$ cat config.mk
export PLATFORM = ihp-sg13g2
export DESIGN_NAME = source_arbiter
export DESIGN_NICKNAME = d
export VERILOG_FILES = /design/src/rtl/source_arbiter.sv
export SDC_FILE = /design/constraint.sdc
export NUM_CORES = 1
export LEC_CHECK = 0
export BUFFER_PORTS_ARGS = -buffer_cell sg13g2_buf_2
export CORE_MARGIN = 22
export CORE_UTILIZATION = 40
export CTS_CLUSTER_DIAMETER = 120
export DETAILED_ROUTE_END_ITERATION = 8
export PLACE_DENSITY = 0.66
export SLEW_MARGIN = 40
export SYNTH_ARGS = -nofsm -noshare
export SYNTH_HDL_FRONTEND = slang
export SYNTH_SLANG_ARGS = --single-unit
export TNS_END_PERCENT = 100
$ cat constraint.sdc
create_clock -name clk -period 3.85 [get_ports clk]
set_input_delay 0.77 -clock clk [delete_from_list [all_inputs] [get_ports clk]]
set_output_delay 0.77 -clock clk [all_outputs]
set_load 0.02 [all_outputs]
$ cat src/rtl/source_arbiter.sv
// source_arbiter: round-robin funnel from N two-phase (toggle) req/ack sources
// onto one downstream toggle channel. One flit is in flight at a time; the
// source is acknowledged only after the sink has acknowledged the flit.

`ifndef SIZE
`define SIZE 8
`endif

module source_arbiter #(
  parameter int N       = 4,
  parameter int GW      = 2,
  parameter int ID      = 0,
  parameter int VERBOSE = 1
) (
  input  logic                 clk,
  input  logic                 reset,
  input  logic [N-1:0]         in_req,
  output logic [N-1:0]         in_ack,
  input  logic [N*`SIZE-1:0]   in_data,
  output logic                 out_req,
  input  logic                 out_ack,
  output logic [`SIZE-1:0]     out_data,
  output logic [GW-1:0]        grant,
  output logic                 busy,
  output logic [15:0]          xfer_cnt
);

  // Reject unusable parameter sets at elaboration time.
  if (N < 2 || N > 16 || (1 << GW) < N || ID < 0 || VERBOSE < 0 || VERBOSE > 1) begin : g_bad_params
    $error("source_arbiter: illegal parameter combination");
  end

  typedef enum logic {
    S_IDLE,
    S_WAIT
  } state_t;

  state_t         state, state_next;
  logic [N-1:0]   pending;
  logic [GW-1:0]  win;
  logic           any_pending;
  logic           done;
  logic           launch;
  logic           finish;

  // A source is pending while its req and ack levels differ; the downstream
  // flit is complete once the sink's ack level has caught up with our req.
  assign pending     = in_req ^ in_ack;
  assign any_pending = |pending;
  assign done        = (out_req == out_ack);

  // Round-robin pick: scan grant+1, grant+2, ... modulo N; first pending wins.
  always_comb begin
    // NOTE: every always_comb output gets a default first so no path leaves it
    // unassigned, which would otherwise infer a latch.
    win = grant;
    for (int k = N; k >= 1; k--) begin
      if (pending[(int'(grant) + k) % N]) begin
        win = GW'((int'(grant) + k) % N);
      end
    end
  end

  // State register.
  always_ff @(posedge clk or negedge reset) begin
    // NOTE: sequential state is updated with non-blocking assignments so every
    // register samples pre-edge values regardless of block ordering.
    if (!reset) begin
      state <= S_IDLE;
    end else begin
      state <= state_next;
    end
  end

  // Next-state logic and the launch/finish strobes that drive the datapath.
  always_comb begin
    state_next = state;
    launch     = 1'b0;
    finish     = 1'b0;
    case (state)
      S_IDLE: begin
        if (any_pending) begin
          launch     = 1'b1;
          state_next = S_WAIT;
        end
      end
      S_WAIT: begin
        if (done) begin
          finish     = 1'b1;
          state_next = S_IDLE;
        end
      end
      default: state_next = S_IDLE;
    endcase
  end

  // Registered outputs: forward the winning flit on launch, acknowledge the
  // granted source and count the transfer on finish.
  always_ff @(posedge clk or negedge reset) begin
    if (!reset) begin
      in_ack   <= '0;
      out_req  <= 1'b0;
      out_data <= '0;
      grant    <= GW'(N - 1);
      busy     <= 1'b0;
      xfer_cnt <= 16'd0;
    end else begin
      if (launch) begin
        out_data <= in_data[int'(win) * `SIZE +: `SIZE];
        out_req  <= ~out_req;
        grant    <= win;
        busy     <= 1'b1;
      end
      if (finish) begin
        in_ack[grant] <= ~in_ack[grant];
        busy          <= 1'b0;
        if (xfer_cnt != 16'hFFFF) begin
          xfer_cnt <= xfer_cnt + 16'd1;
        end
      end
    end
  end

endmodule

# Yosys cells after proc, flatten, opt, wreduce, memory -nomap -nowiden
# Cells that the tools add are included.
# classes
add_sub_neg	5
magnitude_cmp	6
eq_ne	2
shifts	1
n_mux	29
n_bitwise	8
n_reduce_logical	8
# op_table
operator	count
32-bit by 6-bit indexed part select with 8-bit output	1
1-bit 2-to-1 mux	17
16-bit by 1-bit adder with 16-bit output (second input constant)	1
3-bit by 4-bit < comparator with 1-bit output (second input constant)	4
16-bit inequality test (second input constant)	1
1-bit binary-select mux with 2-bit select	5
2-bit 2-to-1 mux	4
2-bit OR reduction	4
2-bit by 1-bit adder with 2-bit output (second input constant)	2
2-bit adder (second input constant)	2
1-bit AND (first input constant)	4
4-bit bitwise mux	1
4-bit OR reduction	1
4-bit bitwise XOR	1
2-bit by 3-bit < comparator with 1-bit output (second input constant)	1
1-bit inverter	3
1-bit demux with 2-bit select	1
2-bit by 1-bit greater-or-equal comparator with 1-bit output (second input constant)	1
1-bit case mux with 2 select lines	1
2-bit AND reduction	1
2-bit nonzero test	1
1-bit == test	1
1-bit logical AND	1
# word_totals
register_bits	33
inputBits	39
out_inout_bits	32
wordCells	66

# Depth between registers and ports, before layout
# Gate-level depths: netlist of the first run.
# depth
word_depth	11
ltp_mapped	8
depth_no_buf	6

# Worst setup path after synthesis of the first run
# Ideal clock, no wire load.
# synth_timing
kind	in2reg
from	in in_req[3]
to	reg out_data[6]
setup_time_ns	0.122
arrival_ns	1.629
required_ns	3.728
setup_slack_ns	2.099
path_stages	8
path_buffers	2
path_cell_list	xor2_1 -> a22oi_1 -> buf_8 -> buf_16 -> mux2_1 -> nand3_1 -> mux2_1 -> mux2_1
# synth_via
elab_chain_cells	9
word_cells_on_any_way	21
classes_between	1 x shift; 18 x mux; 1 x bitwise; 1 x reduce/logical
# synth_rtl
item	line	source
from (decl)	17	input logic [N-1:0] in_req,
4-bit bitwise XOR (*)	48	assign pending = in_req ^ in_ack;
1-bit binary-select mux with 2-bit select	58	if (pending[(int'(grant) + k) % N]) begin
1-bit 2-to-1 mux (implied by the code) (2 in series)	58	
2-bit 2-to-1 mux (4 in series)	58	
32-bit by 6-bit indexed part select with 8-bit output	109	out_data <= in_data[int'(win) * `SIZE +: `SIZE];
to (signal assigned)	109	
to (decl)	22	output logic [`SIZE-1:0] out_data,
# Every way passes the cells marked *; elsewhere a longest branch is shown, timed or not. The select of a mux whose other input is x is not followed.
# A chain may end at the register's enable or synchronous reset.

# Worst setup path after layout of the first run
# layout_timing
from	in in_req[3]
to	reg out_data[7]
# Same word-level chain as after synthesis.

==> results of run 1 <==
## stage by stage
stage / instance area, sq um / hold slack, ns
2_1_floorplan: 4160 / 0.303
3_3_place_gp: 4680 / 0.282
3_5_place_dp: 4680 / 0.284
4_1_cts: 4850 / 0.297
5_1_grt: 4850 / 0.310
6_report: 4850 / 0.291
## final cells by class
| class | instances | area, sq um |
|---|---|---|
| fill | 596 | 5150 |
| multi-input combinational | 194 | 2260 |
| sequential | 33 | 1620 |
| timing repair buffer | 90 | 780 |
| clock buffer | 9 | 131 |
| clock inverter | 7 | 38.1 |
| inverter | 5 | 29.0 |
## layer usage
metal	vias to the layer above	share of wire, %	GRT usage (%)
Metal1	1063	-	-
Metal2	881	57	15.5
Metal3	29	41	8.51
Metal4	0	1.4	0
Metal5	-	0	0
## layout by cell type (no fill, tap or decap)
cell type,netlist,routed
and3_1,2,2
nand2b_1,4,4
xnor2_1,16,16
buf_1,1,20
nand2_2,1,1
mux2_2,8,8
nor4_2,1,1
inv_2,1,1
xor2_1,7,7
a22oi_1,4,4
inv_1,4,11
nand3_1,43,43
and2_1,3,3
nor3_1,2,2
nor2_1,5,5
a21oi_2,2,2
buf_4,7,9
buf_2,1,70
and4_1,2,2
mux2_1,27,27
nand2_1,41,41
nand4_1,1,1
a21o_1,2,2
dfrbpq_1,33,33
nand3b_1,16,16
a21oi_1,3,3
nor3_2,1,1
o21ai_1,3,3
## sequential cells by signal (all words and copies together), names as in the netlist
register	count
busy	1
grant	2
in_ack	4
out_data	8
out_req	1
state	1
xfer_cnt	16
## final timing paths
kind                                            end  slack, ns  cells after the start
min                         xfer_cnt[2]$_DFFE_PN0P_       0.29                      1
max                         out_data[7]$_DFFE_PN0P_       1.71                      9
max reg2reg                 out_data[7]$_DFFE_PN0P_       2.07                      8
min in group asynchronous  xfer_cnt[13]$_DFFE_PN0P_       0.77                      1
max in group asynchronous          busy$_DFFE_PN0P_       2.51                      3
min reg2reg                 xfer_cnt[2]$_DFFE_PN0P_       0.29                      1
## power by group
part / total, mW / switching, mW / internal [mW]
clock: 0.177 / 0.0862 / 0.0910
sequential: 0.718 / 0.0687 / 0.650
combinational: 0.959 / 0.465 / 0.494
total: 1.86 / 0.620 / 1.23
## cell families after synthesis
logic type / share of synthesized area, %
AND/OR/NAND/NOR: 27.0
multiplexers: 15.6
flip-flops: 38.8
XOR/XNOR: 8.02
buffers and inverters: 6.89
AO/OA/AOI/OAI: 3.66
==> impl_metrics.toml, run 1 <==
[grt]
grt_overflow = 0
grtUsageTotal_pct = 5.78
grt_pass1_wl_microns = 13700
antenna_found_initial = 0
grt_max_degree = 9
grt_pass1_vias = 2053

[clock_network]
ctsHoldBuffers = 0
cts_sinks = 33
cts_tree = "done"
clkLatencyLatePin_ns = 0.23
numCtsBuffers = 9
clk_path_buf_depth = 2
cts_setup_buffers = 0
cts_root_buffer = "buf_4"
path_clk_slew_ns = 0.04
cts.htree.levels = 3
cts_resized = 0

[synth]
synthFlopType = "dfrbpq_1"
synth_top_cell_by_area = "dfrbpq_1"
yosys-top-cells-area = "dfrbpq_1, mux2_1, nand3_1, nand2_1, xnor2_1"
ys_ff_latch = 33
yosys_warnings = 1
synth_fp_nets = 285
synthTopCellsByCount = "nand3_1, nand2_1, dfrbpq_1"
synth.distinct_cells = 30
syn_inst = 246
synth.avg_cell_area_sq_um = 16.9
netlist.area_leader.share_pct = 38.8
yosysSeqAreaShare_pct = 38.8
netlist_area_sq_mm = 0.00416
synth.most_common_cell = "nand3_1"

[finish]
layout.cells.non_filler = 338
area_growth_pct = 16.6
layout.nets = 372
drive_gt1_share_pct = 27.5
antennaDiodeCount = 0
fin_util_pct = 48.5

[drt]
dr_wl_metal4_microns = 126
post_drt_wl_per_cell_microns = 25.8
routed_wl_microns = 8730
drt_iter0_markers = 84
wl_metal3_microns = 3610
ant_nets = 0
dr_total_vias = 1973
wl_metal2_microns = 5000
drc = 0
firstDrtPassIters = 4
viasPerCell = 5.84

[sta]
hold_viol = 0
final.setup.tns_ns = 0
grt_setup_unrepaired = "false"
maxSlewViolCount = 0
period_needed_ns = 2.14
fmax_mhz = 468
clock_skew_ns = 0.00633
worst_pin_slew_ns = 0.324
timing.final.ws_setup_ns = 1.71
fin_crit_sh_pct = 55.5
slew_headroom_pct = 87.1
finalSetupViolCount = 0
drv_fanout = 0

[worst_hold_path]
holdCritPathClass = "reg -> reg"
min_from = "xfer_cnt[2]$_DFFE_PN0P_"

[critical_path]
path_class = "in -> reg"
worst_ep_arrival_time_ns = 2.24
crit_start = "in_req[3]"
critPathMaxStageDelay_ns = 0.27
startpoint_type = "primary input"
cp_cell_sequence = "buf_2 -> xor2_1 -> a22oi_1 -> buf_1 -> buf_1 -> mux2_2 -> nand3_1 -> mux2_1 -> mux2_1"
path_delay_family = "buffers and inverters"
path_buf_inv = 3
reg2reg_from = "in_ack[3]$_DFFE_PN0P_"
cp-end-kind = "register"
critPathMaxFanout = 8
required_ns = 3.96
slowest_stage = "buf_1"

[power_and_ir_drop]
fin_total_pwr_mw = 1.86
p_leak_nw = 346
vdd_ir_drop_max_mv = 2.46
powerDensity_mw_per_mm2 = 382

[die]
pin_count = 71
nWellTaps = 0
initial_core_util_pct = 41.6
rows = 26
core_area_sq_mm = 0.0100
fp.dieW_microns = 146
fp.dieArea_sq_mm = 0.0213
dieHeight_microns = 146

[place]
post-place-ws_ns = 1.47
portBuffers = 70
dp_hpwl_microns = 7140
globalplace.congestion = 0.512
numPlacedInstances = 322

[status]
status = "completed"

[job]
cap_violations = 0
Power figures use the tool's default switching activity.
==> run 2: changes to the inputs <==
==> constraint.sdc (replaced) <==
create_clock -name clk -period 2 [get_ports clk]
set_input_delay 0.4 -clock clk [delete_from_list [all_inputs] [get_ports clk]]
set_output_delay 0.4 -clock clk [all_outputs]
set_load 0.02 [all_outputs]
==> run 2 against run 1 <==
Global-route usage rose by 0.16 points. Sequential cell count did not move. Worst setup slack got worse by 1.3 ns. Largest cell class unchanged.
==> impl_metrics.toml, run 2 (synthesis results as in run 1) <==
[sta]
hold_viol = 0
fmax_mhz = 624
drv_fanout = 0
timing.final.ws_setup_ns = 0.397
period_needed_ns = 1.60
fin_crit_sh_pct = 80.1
clock_skew_ns = 0.00511
finalSetupViolCount = 0
final.setup.tns_ns = 0
maxSlewViolCount = 0
worst_pin_slew_ns = 0.391
grt_setup_unrepaired = "false"
slew_headroom_pct = 84.4

[drt]
ant_nets = 0
firstDrtPassIters = 4
drc = 0
viasPerCell = 5.71
dr_total_vias = 1959
dr_wl_metal4_microns = 101
post_drt_wl_per_cell_microns = 26.3
routed_wl_microns = 9010
drt_iter0_markers = 57
wl_metal3_microns = 3650
wl_metal2_microns = 5250
top_layer = "Metal4"

[finish]
final_cell_mix = "buf_2, nand3_1, nand2_1, dfrbpq_1, mux2_1"
reg_top3 = "xfer_cnt (16), out_data (8), in_ack (4)"
antennaDiodeCount = 0
layout.nets = 377
largest_reg_flops = 16
final_common_cell = "buf_2"
area_growth_pct = 18.1
top_register = "xfer_cnt"
drive_gt1_share_pct = 28.0
fin_util_pct = 49.1

[die]
fp.dieW_microns = 146
core_area_sq_mm = 0.0100
dieHeight_microns = 146
pin_count = 71
nWellTaps = 0
initial_core_util_pct = 41.6
rows = 26
fp.dieArea_sq_mm = 0.0213

[clock_network]
cts_root_buffer = "buf_4"
ctsHoldBuffers = 0
cts_sinks = 33
cts_tree = "done"
cts_setup_buffers = 0
clkLatencyLatePin_ns = 0.22
numCtsBuffers = 9
clk_path_buf_depth = 2
cts_resized = 0
path_clk_slew_ns = 0.04
cts.htree.levels = 3

[critical_path]
slowest_stage = "dfrbpq_1"
critPathMaxFanout = 8
cp-end-kind = "output port"
cp_cell_sequence = "inv_2 -> buf_1 -> buf_1 -> buf_1 -> buf_2"
crit_top_cell = "buf_1"
path_delay_family = "buffers and inverters"
path_class = "reg -> out"
worst_ep_arrival_time_ns = 1.20
cp.depth = 5
required_ns = 1.60
critPathMaxStageDelay_ns = 0.24
path_buf_inv = 5
startpoint_type = "register"
worstRegToRegCells = 7

[place]
globalplace.congestion = 0.521
dp_hpwl_microns = 7360
portBuffers = 70
post-place-ws_ns = 0.197

[power_and_ir_drop]
p_leak_nw = 340
fin_total_pwr_mw = 3.65
powerDensity_mw_per_mm2 = 742
vdd_ir_drop_max_mv = 5.95

[worst_hold_path]
holdPathStages = 1
holdCritPathClass = "reg -> reg"

[grt]
grt_pass1_vias = 2008
grt_max_degree = 9
grt_overflow = 0
grtUsageTotal_pct = 5.94
grt_pass1_wl_microns = 13800
antenna_found_initial = 0

[job]
cap_violations = 0

[status]
status = "completed"
==> run 2: cell count changes in the layout (fill, tap and decap cells not counted), sizes merged <==
cell / delta
buf: +5
==> run 2: final cells by class <==
class	count	area, sq um
inverters	5	29.0
multi-input cells	194	2260
clock inverters	7	38.1
fillers	613	5090
clock buffers	9	131
repair buffers	95	842
flip-flops and latches	33	1620
==> run 2: per-layer routing <==
layer / global-route usage [%] / vias up
Metal1: - / 1071
Metal3: 8.30 / 23
Metal4: 0 / 0
Metal2: 16.5 / 865
Metal5: 0 / -
==> run 2: report_power, final <==
part           internal (mW)  switching, mW
combinational           1.01          0.907
clock                  0.175          0.165
sequential              1.25          0.142
total                   2.43           1.21
==> run 2: final timing paths <==
kind | from | end | slack (ns)
worst max-delay path | grant[1]$_DFFE_PN1P_ | grant[1] | 0.40
worst min-delay path | xfer_cnt[8]$_DFFE_PN0P_ | xfer_cnt[8]$_DFFE_PN0P_ | 0.29
min in group asynchronous | reset | xfer_cnt[11]$_DFFE_PN0P_ | 0.42
max in group asynchronous | reset | out_data[4]$_DFFE_PN0P_ | 1.25
worst max register to register | in_ack[3]$_DFFE_PN0P_ | out_data[6]$_DFFE_PN0P_ | 0.43
worst min register to register | xfer_cnt[8]$_DFFE_PN0P_ | xfer_cnt[8]$_DFFE_PN0P_ | 0.29
==> run 2: metrics by stage <==
stage	cells	hold slack [ns]	area, sq um
after detailed placement	327	0.282	4750
after global placement	327	0.280	4750
final	343	0.292	4920
after global routing	343	0.302	4920
after CTS	343	0.293	4920
after floorplan	246	0.303	4160
==> run 2: worst reg2reg max path, delay by kind of cell, from the launching register on <==
| family | cells | stage delay [ns] |
|---|---|---|
| AND/OR/NAND/NOR | 1 | 0.10 |
| buffers and inverters | 1 | 0.24 |
| multiplexers | 3 | 0.37 |
| flip-flops | 1 | 0.24 |
| AO/OA/AOI/OAI | 1 | 0.36 |
| XOR/XNOR | 1 | 0.16 |
==> run 3: changes to the inputs <==
--- a/config.mk
+++ b/config.mk
@@ -10,7 +10,7 @@
 export CORE_UTILIZATION = 40
 export CTS_CLUSTER_DIAMETER = 120
 export DETAILED_ROUTE_END_ITERATION = 8
-export PLACE_DENSITY = 0.66
+export PLACE_DENSITY = 0.69
 export SLEW_MARGIN = 40
 export SYNTH_ARGS = -nofsm -noshare
 export SYNTH_HDL_FRONTEND = slang
==> constraint.sdc (replaced) <==
create_clock -name clk -period 1.35 [get_ports clk]
set_input_delay 0.27 -clock clk [delete_from_list [all_inputs] [get_ports clk]]
set_output_delay 0.27 -clock clk [all_outputs]
set_load 0.02 [all_outputs]
==> run 3 against run 2 <==
Clock power up 47%. Non-clock buffer count up 9. Wire length is 4.7% lower. Clock skew is essentially flat. Register-to-register slack worse by 0.37 ns. Worst hold slack got worse by 0.041 ns. Highest routed layer unchanged.
==> impl_metrics.toml, run 3 (synthesis results as in run 1) <==
[finish]
top_register = "xfer_cnt"
final_cell_mix = "buf_2, nand3_1, nand2_1, dfrbpq_1, mux2_1"
final_common_cell = "buf_2"
layout.nets = 386
antennaDiodeCount = 0
drive_gt1_share_pct = 30.4
largest_reg_flops = 16
reg_top3 = "xfer_cnt (16), out_data (8), in_ack (4)"
multiInputGateArea_sq_mm = 0.00226
regArea_sq_mm = 0.00162
fillers = 596
area_growth_pct = 21.8
layout.cells.non_filler = 352

[drt]
dr_total_vias = 1925
viasPerCell = 5.47
routed_wl_microns = 8590
drc = 0
ant_nets = 0
drt_iter0_markers = 75
post_drt_wl_per_cell_microns = 24.4
firstDrtPassIters = 4

[power_and_ir_drop]
powerDensity_mw_per_mm2 = 1120
swShare_pct = 32.3
vdd_ir_drop_max_mv = 10.9
sequentialPowerShare_pct = 36.5
p_leak_nw = 338
power.switching_mw = 1.82
p_int_mw = 3.83
combinationalPowerShare_pct = 54.7
p_clk_share_pct = 8.9

[sta]
finalSetupViolCount = 0
period_needed_ns = 1.29
slew_headroom_pct = 90.6
grt_setup_unrepaired = "true"
maxSlewViolCount = 0
clock_skew_ns = 0.00484
worst_pin_slew_ns = 0.235
fin_crit_sh_pct = 95.3
fmax_mhz = 777
timing.final.ws_setup_ns = 0.0632
hold_viol = 0
drv_fanout = 0

[clock_network]
path_clk_slew_ns = 0.04
cts.htree.levels = 3
clkLatencyLatePin_ns = 0.22
ctsHoldBuffers = 0
numCtsBuffers = 9
clk_path_buf_depth = 2
cts_tree = "done"
cts_root_buffer = "buf_4"
cts_sinks = 33

[die]
pin_count = 71
rows = 26
fp.dieW_microns = 146
nWellTaps = 0
initial_core_util_pct = 41.6
dieHeight_microns = 146
core_area_sq_mm = 0.0100
fp.dieArea_sq_mm = 0.0213

[critical_path]
required_ns = 1.45
cp-end-kind = "register"
startpoint_type = "register"
worst_ep_arrival_time_ns = 1.39
worstRegToRegCells = 6
critPathMaxFanout = 5
path_class = "reg -> reg"

[worst_hold_path]
holdCritPathClass = "in -> async"

[grt]
grt_pass1_vias = 2113
grt_max_degree = 9
grt_pass1_wl_microns = 13700
grt_overflow = 0
antenna_found_initial = 0
grtUsageTotal_pct = 5.68

[place]
post-place-ws_ns = -0.0361
globalplace.congestion = 0.501
portBuffers = 70
numPlacedInstances = 335
dp_hpwl_microns = 7180

[status]
status = "completed"

[job]
cap_violations = 0
[run 3: cell count changes in the layout (fill, tap and decap cells not counted)]
cell / change
dfrbpq_2: +3
buf_2: +4
dfrbpq_1: -3
buf_4: -1
buf_8: +5
buf_1: +1
[run 3: layout make-up]
cell class              instances  area share, %
repair buffers                104           19.5
flip-flops and latches         33           32.0
clock inverters                 7          0.752
inverters                       5          0.573
clock buffers                   9           2.58
multi-input cells             194           44.6
[run 3: stage by stage]
step	setup TNS [ns]	area, sq um	utilization (%)	total power, mW	hold slack, ns
after floorplan	0	4160	-	4.41	0.303
after global placement	-0.0659	4890	48.9	5.13	0.279
after detailed placement	-0.162	4890	48.9	5.18	0.286
after CTS	0	5050	50.5	5.70	0.247
after global routing	-0.00720	5070	50.7	6.04	0.236
final	0	5070	50.7	5.66	0.251
[run 3: critical path: stages (launching register included)]
cell	delay, ns
dfrbpq_1	0.23
and3_1	0.18
and3_1	0.18
nand2_1	0.11
nor3_1	0.23
nand3_1	0.14
xnor2_1	0.10
[run 3: what timing repair did]
item	CTS	global route
resized for setup	0	3
setup endpoints to repair	0	9
setup buffers	0	1
[run 3: power by group through the flow]
stage                     registers (mW)  logic (mW)  clock network (mW)
after global placement              2.07        3.05                   0
after global routing                2.10        3.38               0.556
final                               2.06        3.09               0.502
after detailed placement            2.08        3.11                   0
after CTS                           2.06        3.12               0.517
after floorplan                     2.20        2.20                   0
[run 3: worst paths after layout]
| path | slack [ns] | end | start |
|---|---|---|---|
| min | 0.25 | xfer_cnt[5]$_DFFE_PN0P_ | reset |
| max reg2reg | 0.06 | xfer_cnt[8]$_DFFE_PN0P_ | xfer_cnt[0]$_DFFE_PN0P_ |
| min reg2reg | 0.29 | xfer_cnt[2]$_DFFE_PN0P_ | xfer_cnt[2]$_DFFE_PN0P_ |
| max | 0.06 | xfer_cnt[8]$_DFFE_PN0P_ | xfer_cnt[0]$_DFFE_PN0P_ |
| min in group clk | 0.29 | xfer_cnt[2]$_DFFE_PN0P_ | xfer_cnt[2]$_DFFE_PN0P_ |
| max in group asynchronous | 0.80 | in_ack[1]$_DFFE_PN0P_ | reset |
[run 3: layer usage]
metal	part of all wire, %	up-vias	global-route usage (%)	wire length, microns
Metal2	60	826	15.6	5130
Metal1	-	1086	-	-
Metal3	40	13	8.05	3420
Metal4	0.43	0	0	37
Metal5	0	-	0	0
